<file path="src/rtl/seq_signed_div.sv">
// seq_signed_div: restoring shift-subtract divider, one quotient bit per cycle, signed or unsigned.
// Define SEQ_DIV_ZERO_DETECT_EN to short-cut a zero divisor and raise div_by_zero.
module seq_signed_div #(
   parameter int WIDTH = 16
) (
   input  logic             clk,
   input  logic             rst_n,
   input  logic             start,
   input  logic             signed_mode,
   input  logic [WIDTH-1:0] dividend,
   input  logic [WIDTH-1:0] divisor,
   output logic             busy,
   output logic             done,
   output logic [WIDTH-1:0] quotient,
   output logic [WIDTH-1:0] remainder,
   output logic             div_by_zero
);
   localparam int CW = $clog2(WIDTH + 1);
   typedef enum logic [1:0] {IDLE, RUN, FIX, DONE} state_t;
   state_t state;
   logic [CW-1:0] cnt;
   logic [WIDTH-1:0] acc, dsr, rem;
   logic [WIDTH:0] diff;
   logic neg_q, neg_r, neg_a, neg_b, fits;
   assign neg_a = signed_mode & dividend[WIDTH-1];
   assign neg_b = signed_mode & divisor[WIDTH-1];
   // the partial remainder never reaches 2^WIDTH, so bit WIDTH of diff is the borrow
   assign diff = {rem, acc[WIDTH-1]} - {1'b0, dsr};
   assign fits = ~diff[WIDTH];
`ifdef SEQ_DIV_ZERO_DETECT_EN
   logic dz;
`else
   assign div_by_zero = 1'b0;
`endif
   always_ff @(posedge clk or negedge rst_n) begin
      if (!rst_n) begin
         state     <= IDLE;
         cnt       <= '0;
         acc       <= '0;
         dsr       <= '0;
         rem       <= '0;
         neg_q     <= 1'b0;
         neg_r     <= 1'b0;
         busy      <= 1'b0;
         done      <= 1'b0;
         quotient  <= '0;
         remainder <= '0;
`ifdef SEQ_DIV_ZERO_DETECT_EN
         dz          <= 1'b0;
         div_by_zero <= 1'b0;
`endif
      end else begin
         done <= 1'b0;
         case (state)
            IDLE: if (start && !done) begin
               acc   <= neg_a ? -dividend : dividend;
               dsr   <= neg_b ? -divisor : divisor;
               rem   <= '0;
               neg_q <= neg_a ^ neg_b;
               neg_r <= neg_a;
               cnt   <= CW'(WIDTH);
               busy  <= 1'b1;
               state <= RUN;
`ifdef SEQ_DIV_ZERO_DETECT_EN
               dz <= divisor == '0;
               if (divisor == '0) begin
                  acc   <= '1;
                  rem   <= dividend;
                  neg_q <= 1'b0;
                  neg_r <= 1'b0;
                  state <= FIX;
               end
`endif
            end
            RUN: begin
               rem   <= fits ? diff[WIDTH-1:0] : {rem[WIDTH-2:0], acc[WIDTH-1]};
               acc   <= {acc[WIDTH-2:0], fits};
               cnt   <= cnt - CW'(1);
               state <= (cnt == CW'(1)) ? FIX : RUN;
            end
            FIX: begin
               acc   <= neg_q ? -acc : acc;
               rem   <= neg_r ? -rem : rem;
               state <= DONE;
            end
            DONE: begin
               quotient  <= acc;
               remainder <= rem;
               done      <= 1'b1;
               busy      <= 1'b0;
               state     <= IDLE;
`ifdef SEQ_DIV_ZERO_DETECT_EN
               div_by_zero <= dz;
`endif
            end
            default: state <= IDLE;
         endcase
      end
   end
endmodule

</file>
<file path="config.mk">
export PLATFORM = ihp-sg13g2
export DESIGN_NAME = seq_signed_div
export DESIGN_NICKNAME = d
export VERILOG_FILES = /design/src/rtl/seq_signed_div.sv
export SDC_FILE = /design/constraint.sdc
export NUM_CORES = 1
export LEC_CHECK = 0
export BUFFER_PORTS_ARGS = -buffer_cell sg13g2_buf_4
export CAP_MARGIN = 25
export CORE_ASPECT_RATIO = 0.5
export CORE_MARGIN = 18
export CORE_UTILIZATION = 35
export CTS_CLUSTER_DIAMETER = 60
export DETAILED_ROUTE_END_ITERATION = 12
export PLACE_DENSITY = 0.48
export REMOVE_ABC_BUFFERS = 1
export SLEW_MARGIN = 5
export SYNTH_ARGS = -nofsm -noshare
export SYNTH_HDL_FRONTEND = slang
export SYNTH_SLANG_ARGS = --single-unit
</file>
<file path="constraint.sdc">
create_clock -name clk -period 5.2 [get_ports clk]
set_input_delay 1.3 -clock clk [delete_from_list [all_inputs] [get_ports clk]]
set_output_delay 1.3 -clock clk [all_outputs]
set_load 0.01 [all_outputs]
</file>
==> results of run 1 <==
[worst register-to-register path, stage by stage, from the launching register on]
cell and delay, ns:
dfrbpq_1 0.23, nand2b_1 0.15, nor2_1 0.11, a221oi_1 0.13, o21ai_1 0.19, o21ai_1 0.12, nand4_1 0.09, nand3_1 0.15
a221oi_1 0.42, buf_1 0.33, nor3_2 0.14, and3_1 0.10, or3_1 0.14
[where the power goes]
| group | switching, W | internal [W] |
|---|---|---|
| Sequential | 0.000212 | 0.00145 |
| Combinational | 0.000833 | 0.000745 |
| Clock | 0.000230 | 0.000463 |
[final timing paths]
path                             start             to  slack (ns)  cells past startpoint
max                        dividend[1]        acc[13]        2.57                     12
min                            dsr[13]        dsr[13]        0.28                      2
max reg2reg                    acc[15]         rem[9]        2.77                     12
min reg2reg                    dsr[13]        dsr[13]        0.28                      2
max in group asynchronous        rst_n  remainder[13]        2.98                      5
min in group asynchronous        rst_n         acc[6]        1.21                      1
[flip-flops by register name (all words and copies together), names as in the netlist]
register and count:
acc 16, dsr 16, quotient 16, rem 16, remainder 16, cnt 5, state 2, busy 1
done 1, neg_q 1, neg_r 1
[metal layers]
layer | global-route usage, % | wire, um | vias up
Metal4 | 0 | 110 | 0
Metal3 | 11.0 | 9810 | 36
Metal1 | - | - | 2681
Metal5 | 0 | 0 | -
Metal2 | 15.3 | 11500 | 2229
[Yosys cell counts, types with 8 or more instances]
| cell | n |
|---|---|
| buf_2 | 9 |
| mux2_1 | 32 |
| or2_1 | 8 |
| dfrbpq_1 | 91 |
| nand3_1 | 11 |
| a21oi_1 | 34 |
| nor3_1 | 23 |
| xor2_1 | 12 |
| a22oi_1 | 19 |
| nor4_2 | 14 |
| o21ai_1 | 105 |
| nor2_1 | 54 |
| buf_1 | 36 |
| inv_1 | 35 |
| a221oi_1 | 12 |
| xnor2_1 | 44 |
| nand2b_1 | 23 |
| nor2b_1 | 13 |
| nand2_1 | 76 |
[layout make-up]
class	count	area, um^2	share of cell area (%)
Clock buffer	17	749	6.04
Multi-Input combinational cell	527	5560	44.8
Inverter	36	198	1.59
Timing Repair Buffer	126	1420	11.4
Sequential cell	91	4460	35.9
Clock inverter	5	27.2	0.219
Tie cell	1	7.26	0.0585
[metrics by stage]
| step | total power (W) | hold slack (ns) | utilization (%) | std cells |
|---|---|---|---|---|
| final | 0.00393 | 0.279 | 41.4 | 803 |
| after global routing | 0.00422 | 0.297 | 41.4 | 803 |
| after CTS | 0.00397 | 0.284 | 41.4 | 803 |
| after detailed placement | 0.00327 | 0.276 | 38.8 | 781 |
| after global placement | 0.00326 | 0.276 | 38.8 | 781 |
| after floorplan | 0.00274 | 0.262 | - | 655 |
[cell families (layout without fill, tap and decap cells)]
family | count (synthesis) | after routing | share of synthesized area (%)
simple gates | 260 | 260 | 22.2
compound gates | 179 | 179 | 16.2
buf+inv | 94 | 184 | 7.44
flops | 91 | 91 | 41.2
xor+xnor | 56 | 56 | 7.51
mux | 32 | 32 | 5.36
other cells | 1 | 1 | 0.0670
==> metrics, run 1 <==
result of the run=finished, violations left; element type at the critical path end=register; Starting DRT DRC Count=210; First-pass DRT Iterations=4; number of well-tap cells placed=0; maximum number of pins on one net before global-route repair=17; number of levels in the clock H-tree=4; Hold Fails Final Rpt=0; clock transition at the registers of the reported paths=0.03 ns; cell taking the most area after synthesis=dfrbpq_1; Layout Cell Area excl Fill=12,400 um^2; Chip Width=around 280 um; number of max-fanout violations in the final report=1; grt ovf=0; leading post-synthesis cells by cell area=dfrbpq_1 (41%), o21ai_1 (8.8%), xnor2_1 (5.9%); TritonCTS clock tree=done; input/output buffers=69; area post-placement=11,600 um^2; number of buffers inserted during clock tree synthesis=17; Synthesis Warnings=1; startpoint-to-endpoint class of the critical path=in2reg; number of primary I/O pins=71; Worst Clk Skew=between 0.002 and 0.003 ns; type of the worst min-delay path=reg2reg; # hold bufs at CTS=0; instance count of the mapped netlist=713; Max Slew Vio Count=0; normalized max-slew margin=76.7%; number of setup buffers added after CTS=0; Final period util=50.6%; sum of net half-perimeters after detailed placement=16.9 mm; required time at the worst-slack endpoint=5.36 ns; worst path arrival time=around 2.8 ns; leading cell type in the layout, fill and taps excluded=o21ai_1; initial core utilization=36.1%; Worst-Skew Late Latency=0.30 ns; aggregate routed wire length=~21 mm; area of the core=30,000 um^2; maximum achievable frequency=380 MHz; Cell Area, Synth=about 11,000 um^2; Synth cell types=37; Synth Register Bits=just over 90; leakage component of the power=between 1000 and 1500 nW; Layout Area Growth over Synthesis=14.6%; total via count in the routed design=4,946; fill cell count=around 1.9k; Placer Congestion=0.488; stage delay of the slowest cell on the critical path=~0.23 ns; final worst setup slack=around 2.6 ns; violations in the final reports=fanout limit; NumNets Final=836; setup repair after global routing missed its margin=false; power density over the cells=317 nW/um^2; die footprint=between 40,000 and 50,000 um^2; Max Fanout on Critical Path=4; mean instance size in the synthesized netlist=15.2 um^2; dominant delay contributor by cell family on the critical path=simple AND/OR/NAND/NOR gates; standard cell with the maximum stage delay on the critical path=or4_1; routed vias/inst=about 6; DRC violation count after routing=0; CTS Root Cell=buf_8; setup tns final=0 ns; count of endpoints failing setup in the final report=0; antenna fix cells=0; CP Buf/Inv Count=1; maximum buffer depth of the clock tree=2; global-route wire length before repair=34.8 mm; Worst Tran Pin Value=about 0.6 ns; post-synthesis sequential area ratio=around 41%; Max-cap violations=0; top library cells by usage in the layout, fill and taps aside=o21ai_1 (105), dfrbpq_1 (91), nand2_1 (76); chip height=about 160 um; CP cell instances=buf_4, nor4_2, nand3_1, or4_1, nor3_1, nand2b_1, nor2_1, nor2_1, xnor2_1, a21oi_1, o21ai_1, o21ai_1; # rows=32; via count of the first global-routing pass=5,303; number of antenna violations at the first check in global routing=0; average wire per standard cell=about 27 um; nature of the critical path startpoint=input pin; number of clock sinks=between 90 and 100; most instantiated flip-flop cell in the synthesis netlist=dfrbpq_1; VDD IR max=5070 uV; minimum clock period after layout=between 2 and 3 ns; proportion of netlist area held by the largest area contributor=41.2%; gr usage total=~6.5%; number of resized instances in the post-cts repair step=0; post-route antenna net violation count=0; proportion of layout cells with a drive suffix above 1=between 10 and 15%; pre-CTS setup slack=2.28 ns
Note: power is estimated with default switching activity, not from simulation.
==> run 2, diff against run 1 <==
==> constraint.sdc (replaced) <==
create_clock -name clk -period 2.7 [get_ports clk]
set_input_delay 0.675 -clock clk [delete_from_list [all_inputs] [get_ports clk]]
set_output_delay 0.675 -clock clk [all_outputs]
set_load 0.01 [all_outputs]
==> run 2 against run 1 <==
  * The flow still finishes with violations (fanout limit)
  * Sequential cell count stayed put
  * Critical path depth stayed put
  * First-iteration DRC count is 16% higher
  * Largest power group unchanged
==> metrics, run 2 (synthesized netlist as in run 1, its figures left out) <==
sum of net half-perimeters after detailed placement=17.1 mm (+1.2%); aggregate routed wire length=21.7 mm (+0.92%); Power Internal=0.00515 W (+94%); number of max-fanout violations in the final report=1 (unchanged); via count of the first global-routing pass=5,379 (+1.4%); number of resized instances in the post-cts repair step=0 (unchanged); Layout Area Growth over Synthesis=15.3%; TritonCTS clock tree=done; minimum clock period after layout=2.23 ns; maximum achievable frequency=449 MHz; # rows=32 (unchanged); element type at the critical path end=register; number of setup buffers added after CTS=0 (unchanged); Hold Fails Final Rpt=0 (unchanged); number of levels in the clock H-tree=4 (unchanged); Max Slew Vio Count=0 (unchanged); Switch Pwr=0.00247 W (+94%); sequential power share=42.0% (-0.2 points); antenna fix cells=0 (unchanged); power density over the cells=610 nW/um^2 (+93%); number of antenna violations at the first check in global routing=0 (unchanged); # hold bufs at CTS=0 (unchanged); Worst Tran Pin Value=0.528 ns (-0.0564 ns); VDD IR max=9040 uV (+78%); global-route Metal3 utilization=10.9% (-0.015 points); combinational fraction of design power=40.5% (+0.4 points); switching fraction of total power=32.4% (about the same); routed vias/inst=6.22 (+0.96%); setup repair after global routing missed its margin=false; fill cell count=1,880 (+0.43%); Placer Congestion=0.490 (+0.33%); gr usage total=6.42% (-0.038 points); RR Endpoint=rem[3]; chip height=160 um (unchanged); setup tns final=0 ns (unchanged); dominant cell type by count on the critical path=o21ai_1; gr busiest metal=Metal2; number of well-tap cells placed=0 (unchanged); Max Fanout on Critical Path=5 (+1); Chip Width=285 um (unchanged); Worst-Skew Late Latency=0.30 ns (about the same); area of the core=30,000 um^2 (unchanged); Worst Reg-to-Reg Cells=12 (unchanged); Starting DRT DRC Count=243 (+16%); number of primary I/O pins=71 (unchanged); proportion of layout cells with a drive suffix above 1=14.5% (+0.73 points); number of buffers inserted during clock tree synthesis=17 (unchanged); leakage component of the power=1170 nW (-0.29%); input/output buffers=69 (unchanged); count of endpoints failing setup in the final report=0 (unchanged); Worst Clk Skew=0.00574 ns (+0.00306 ns); top library cells by usage in the layout, fill and taps aside=o21ai_1 (105), dfrbpq_1 (91), nand2_1 (76); CP cell instances=nand2b_1, nor2_1, a221oi_1, o21ai_1, o21ai_1, nand4_1, nand3_1, a221oi_1, buf_2, nor4_2, xnor2_1, o21ai_1; maximum buffer depth of the clock tree=2 (unchanged); CTS Root Cell=buf_8; grt ovf=0 (unchanged); maximum number of pins on one net before global-route repair=17 (unchanged); DRC violation count after routing=0 (unchanged); hold slack final=0.284 ns (+0.00507 ns); total via count in the routed design=5,043 (+2.0%); First-pass DRT Iterations=4 (unchanged); launching instance or port of the critical path=acc[15]; clock transition at the registers of the reported paths=0.03 ns (about the same); initial core utilization=36.1% (unchanged); GR Metal4 Demand/Resource=0.0285% (+0.029 points); leading cell type in the layout, fill and taps excluded=o21ai_1; result of the run=finished, violations left; Final period util=roughly 83%; Global Route Metal2 Usage=15.1% (-0.18 points); stage delay of the slowest cell on the critical path=0.40 ns (+0.17 ns); standard cell with the maximum stage delay on the critical path=a221oi_1; power share of the clock group=17.5% (about the same); Max-cap violations=0 (unchanged); number of clock sinks=91 (unchanged); NumNets Final=844 (+0.96%); worst path arrival time=2.39 ns (-0.40 ns); nature of the critical path startpoint=register; global-route wire length before repair=34.8 mm (-0.10%); die footprint=45,700 um^2 (unchanged); Min-Delay Path Depth=2 (unchanged); required time at the worst-slack endpoint=2.86 ns (-2.50 ns); launching point of the worst reg2reg path=acc[15]; normalized max-slew margin=78.9% (+2.2 points); violations in the final reports=fanout limit; timing endpoint of the critical path=rem[3]; post-route antenna net violation count=0 (unchanged); reg-to-reg setup timing slack=0.47 ns (-2.30 ns); average wire per standard cell=26.7 um (about the same); type of the worst min-delay path=reg2reg; startpoint-to-endpoint class of the critical path=reg2reg
## run 2: area by class of cell
class                   instances  area [um^2]  area share [%]
tie cells                       1         7.26          0.0581
clock buffers                  17          749            6.00
clock inverters                 5         27.2           0.218
multi-input cells             527         5560            44.5
inverters                      36          198            1.58
repair buffers                134         1490            11.9
flip-flops and latches         91         4460            35.7
## run 2: per-stage QoR
| step | utilization, % | power [W] | setup slack, ns | cell area (um^2) | instances |
|---|---|---|---|---|---|
| final | 41.6 | 0.00762 | 0.471 | 12500 | 811 |
| after global routing | 41.6 | 0.00816 | 0.266 | 12500 | 811 |
| after CTS | 41.6 | 0.00770 | 0.465 | 12500 | 811 |
| after detailed placement | 39.0 | 0.00634 | 0.428 | 11700 | 789 |
| after global placement | 39.0 | 0.00631 | 0.445 | 11700 | 789 |
| after floorplan | - | 0.00527 | 0.465 | 10200 | 655 |
## run 2: metal layers
layer | share of wire [%] | wire [um] | vias up
Metal5 | 0 | 0 | -
Metal3 | 46 | 9860 | 43
Metal1 | - | - | 2711
Metal4 | 1.0 | 223 | 0
Metal2 | 53 | 11600 | 2289
## run 2: worst min-delay path by stage
stage                        startpoint  slack, ns       endpoint
after floorplan                 dsr[10]       0.26        dsr[10]
after global placement            neg_r       0.27          neg_r
after detailed placement          neg_r       0.28          neg_r
after CTS                         neg_r       0.28          neg_r
after global routing      remainder[13]       0.30  remainder[13]
final                     remainder[13]       0.28  remainder[13]
## run 2: power groups by stage
stage / combinational (W) / clock, W / sequential, W
floorplan: 0.00208 / 0 / 0.00319
global placement: 0.00309 / 0 / 0.00322
detailed placement: 0.00311 / 0 / 0.00323
CTS: 0.00312 / 0.00135 / 0.00322
global route: 0.00347 / 0.00140 / 0.00329
finish: 0.00309 / 0.00133 / 0.00320
## run 2: worst max-delay path, delay by kind of cell, from the launching register on
kind	cells	cell delay (ns)
and+or+nand+nor	5	0.57
buffers and inverters	1	0.25
DFF	1	0.23
AOI/OAI and AO/OA	5	0.94
xor gates and xnor gates	1	0.10
==> run 3, diff against run 2 <==
==> constraint.sdc (replaced) <==
create_clock -name clk -period 2.27 [get_ports clk]
set_input_delay 0.5675 -clock clk [delete_from_list [all_inputs] [get_ports clk]]
set_output_delay 0.5675 -clock clk [all_outputs]
set_load 0.01 [all_outputs]
==> run 3 against run 2 <==
  * The flow still finishes with violations (fanout limit)
  * Critical path depth decreased by 1
  * Hold slack lost 0.00082 ns
  * Die area unchanged
  * Core utilization increased by 0.44 points
  * Largest power group is now combinational cells
  * Highest routed layer unchanged
==> metrics, run 3 (synthesized netlist as in run 1, its figures left out) <==
Max-cap violations=0 (unchanged); via count of the first global-routing pass=5,300 (-1.5%); minimum clock period after layout=2.02 ns (-0.213 ns); nature of the critical path startpoint=register; count of endpoints failing setup in the final report=0 (unchanged); Worst-Skew Late Latency=0.30 ns (about the same); Placer Congestion=0.486 (-0.71%); proportion of layout cells with a drive suffix above 1=14.7% (+0.12 points); initial core utilization=36.1% (unchanged); Hold Fails Final Rpt=0 (unchanged); Starting DRT DRC Count=276 (+14%); number of well-tap cells placed=0 (unchanged); required time at the worst-slack endpoint=2.45 ns (-0.41 ns); maximum number of pins on one net before global-route repair=17 (unchanged); Worst Clk Skew=0.00618 ns (+0.000449 ns); number of primary I/O pins=71 (unchanged); gr usage total=6.54% (+0.13 points); DRC violation count after routing=0 (unchanged); input/output buffers=69 (unchanged); Max Fanout on Critical Path=7 (+2); setup repair after global routing missed its margin=false; leading cell type in the layout, fill and taps excluded=o21ai_1; number of buffers inserted during clock tree synthesis=17 (unchanged); die footprint=45,700 um^2 (unchanged); maximum buffer depth of the clock tree=2 (unchanged); Chip Width=285 um (unchanged); maximum achievable frequency=496 MHz (+11%); TritonCTS clock tree=done; area of the core=30,000 um^2 (unchanged); sum of net half-perimeters after detailed placement=17.6 mm (+2.5%); chip height=160 um (unchanged); number of antenna violations at the first check in global routing=0 (unchanged); pre-CTS setup slack=0.133 ns (-0.296 ns); total via count in the routed design=5,056 (+0.26%); global-route wire length before repair=34.9 mm (+0.21%); final design utilization=42.0% (+0.44 points); number of levels in the clock H-tree=4 (unchanged); top library cells by usage in the layout, fill and taps aside=o21ai_1 (105), dfrbpq_1 (91), nand2_1 (76); grt ovf=0 (unchanged); leakage component of the power=1160 nW (-0.15%); worst path arrival time=2.20 ns (-0.19 ns); First-pass DRT Iterations=4 (unchanged); number of clock sinks=91 (unchanged); Max Slew Vio Count=0 (unchanged); Layout Cell Area excl Fill=12,600 um^2 (+1.1%); Worst Tran Pin Value=0.388 ns (-0.141 ns); type of the worst min-delay path=reg2reg; Layout Area Growth over Synthesis=16.5%; normalized max-slew margin=84.5% (+5.6 points); violations in the final reports=fanout limit; NumNets Final=858 (+1.7%); setup tns final=0 ns (unchanged); fill cell count=1,855 (-1.3%); average wire per standard cell=27.0 um (+1.1%); # hold bufs at CTS=0 (unchanged); clock transition at the registers of the reported paths=0.03 ns (about the same); area post-placement=11,800 um^2 (+1.1%); element type at the critical path end=register; Final period util=88.8% (+6.3 points); startpoint-to-endpoint class of the critical path=reg2reg; number of setup buffers added after CTS=0 (unchanged); power density over the cells=726 nW/um^2 (+19%); number of max-fanout violations in the final report=1 (unchanged); result of the run=finished, violations left; VDD IR max=8480 uV (-6.2%); # rows=32 (unchanged); aggregate routed wire length=22.3 mm (+2.9%); antenna fix cells=0 (unchanged); post-route antenna net violation count=0 (unchanged); total power after layout=0.00916 W (+20%); number of resized instances in the post-cts repair step=0 (unchanged); routed vias/inst=6.13 (-1.4%); final worst setup slack=0.254 ns (-0.217 ns); CTS Root Cell=buf_8
run 3: changes by cell type in the layout (fill, tap and decap cells not counted):
| cell | before | now |
|---|---|---|
| buf_1 | 58 | 69 |
| buf_4 | 69 | 71 |
| buf_8 | 1 | 2 |
run 3: path summary, 6_finish.rpt:
| kind | startpoint | end | slack (ns) | cells after the start |
|---|---|---|---|---|
| setup / recovery | acc[1] | acc[13] | 0.25 | 11 |
| hold / removal | remainder[13] | remainder[13] | 0.28 | 2 |
| setup reg to reg | acc[1] | acc[13] | 0.25 | 11 |
| hold reg to reg | remainder[13] | remainder[13] | 0.28 | 2 |
| max in group asynchronous | rst_n | remainder[13] | 1.24 | 3 |
| min in group asynchronous | rst_n | quotient[4] | 0.49 | 1 |
run 3: stage by stage:
| step | std cells | hold slack, ns |
|---|---|---|
| 2_1_floorplan | 655 | 0.262 |
| 3_3_place_gp | 803 | 0.275 |
| 3_5_place_dp | 803 | 0.280 |
| 4_1_cts | 825 | 0.289 |
| 5_1_grt | 825 | 0.298 |
| 6_report | 825 | 0.283 |
run 3: routing by layer:
metal	track usage, %	wire length, um	up-vias
Metal1	-	-	2740
Metal2	15.5	11900	2270
Metal3	11.1	10200	46
Metal4	0	240	0
Metal5	0	0	-
run 3: where the power goes:
group | switching, W | total (W) | internal [W]
clock network | 0.000543 | 0.00161 | 0.00106
registers | 0.000445 | 0.00376 | 0.00332
logic | 0.00198 | 0.00379 | 0.00180
run 3: area by class of cell:
class / instances / area [um^2] / share of cell area, %
Clock inverter: 5 / 27.2 / 0.216
Tie cell: 1 / 7.26 / 0.0575
Multi-Input combinational cell: 527 / 5560 / 44.1
Clock buffer: 17 / 749 / 5.94
Timing Repair Buffer: 148 / 1620 / 12.8
Inverter: 36 / 198 / 1.57
Sequential cell: 91 / 4460 / 35.3
run 3: worst max-delay path: stages, from the launching register on:
cell	delay [ns]
dfrbpq_1	0.23
or4_1	0.32
nor3_2	0.15
nor2b_2	0.17
nand3_1	0.14
or2_1	0.16
or3_1	0.20
or3_1	0.23
a21oi_2	0.08
a21oi_1	0.04
o21ai_1	0.12
o21ai_1	0.07
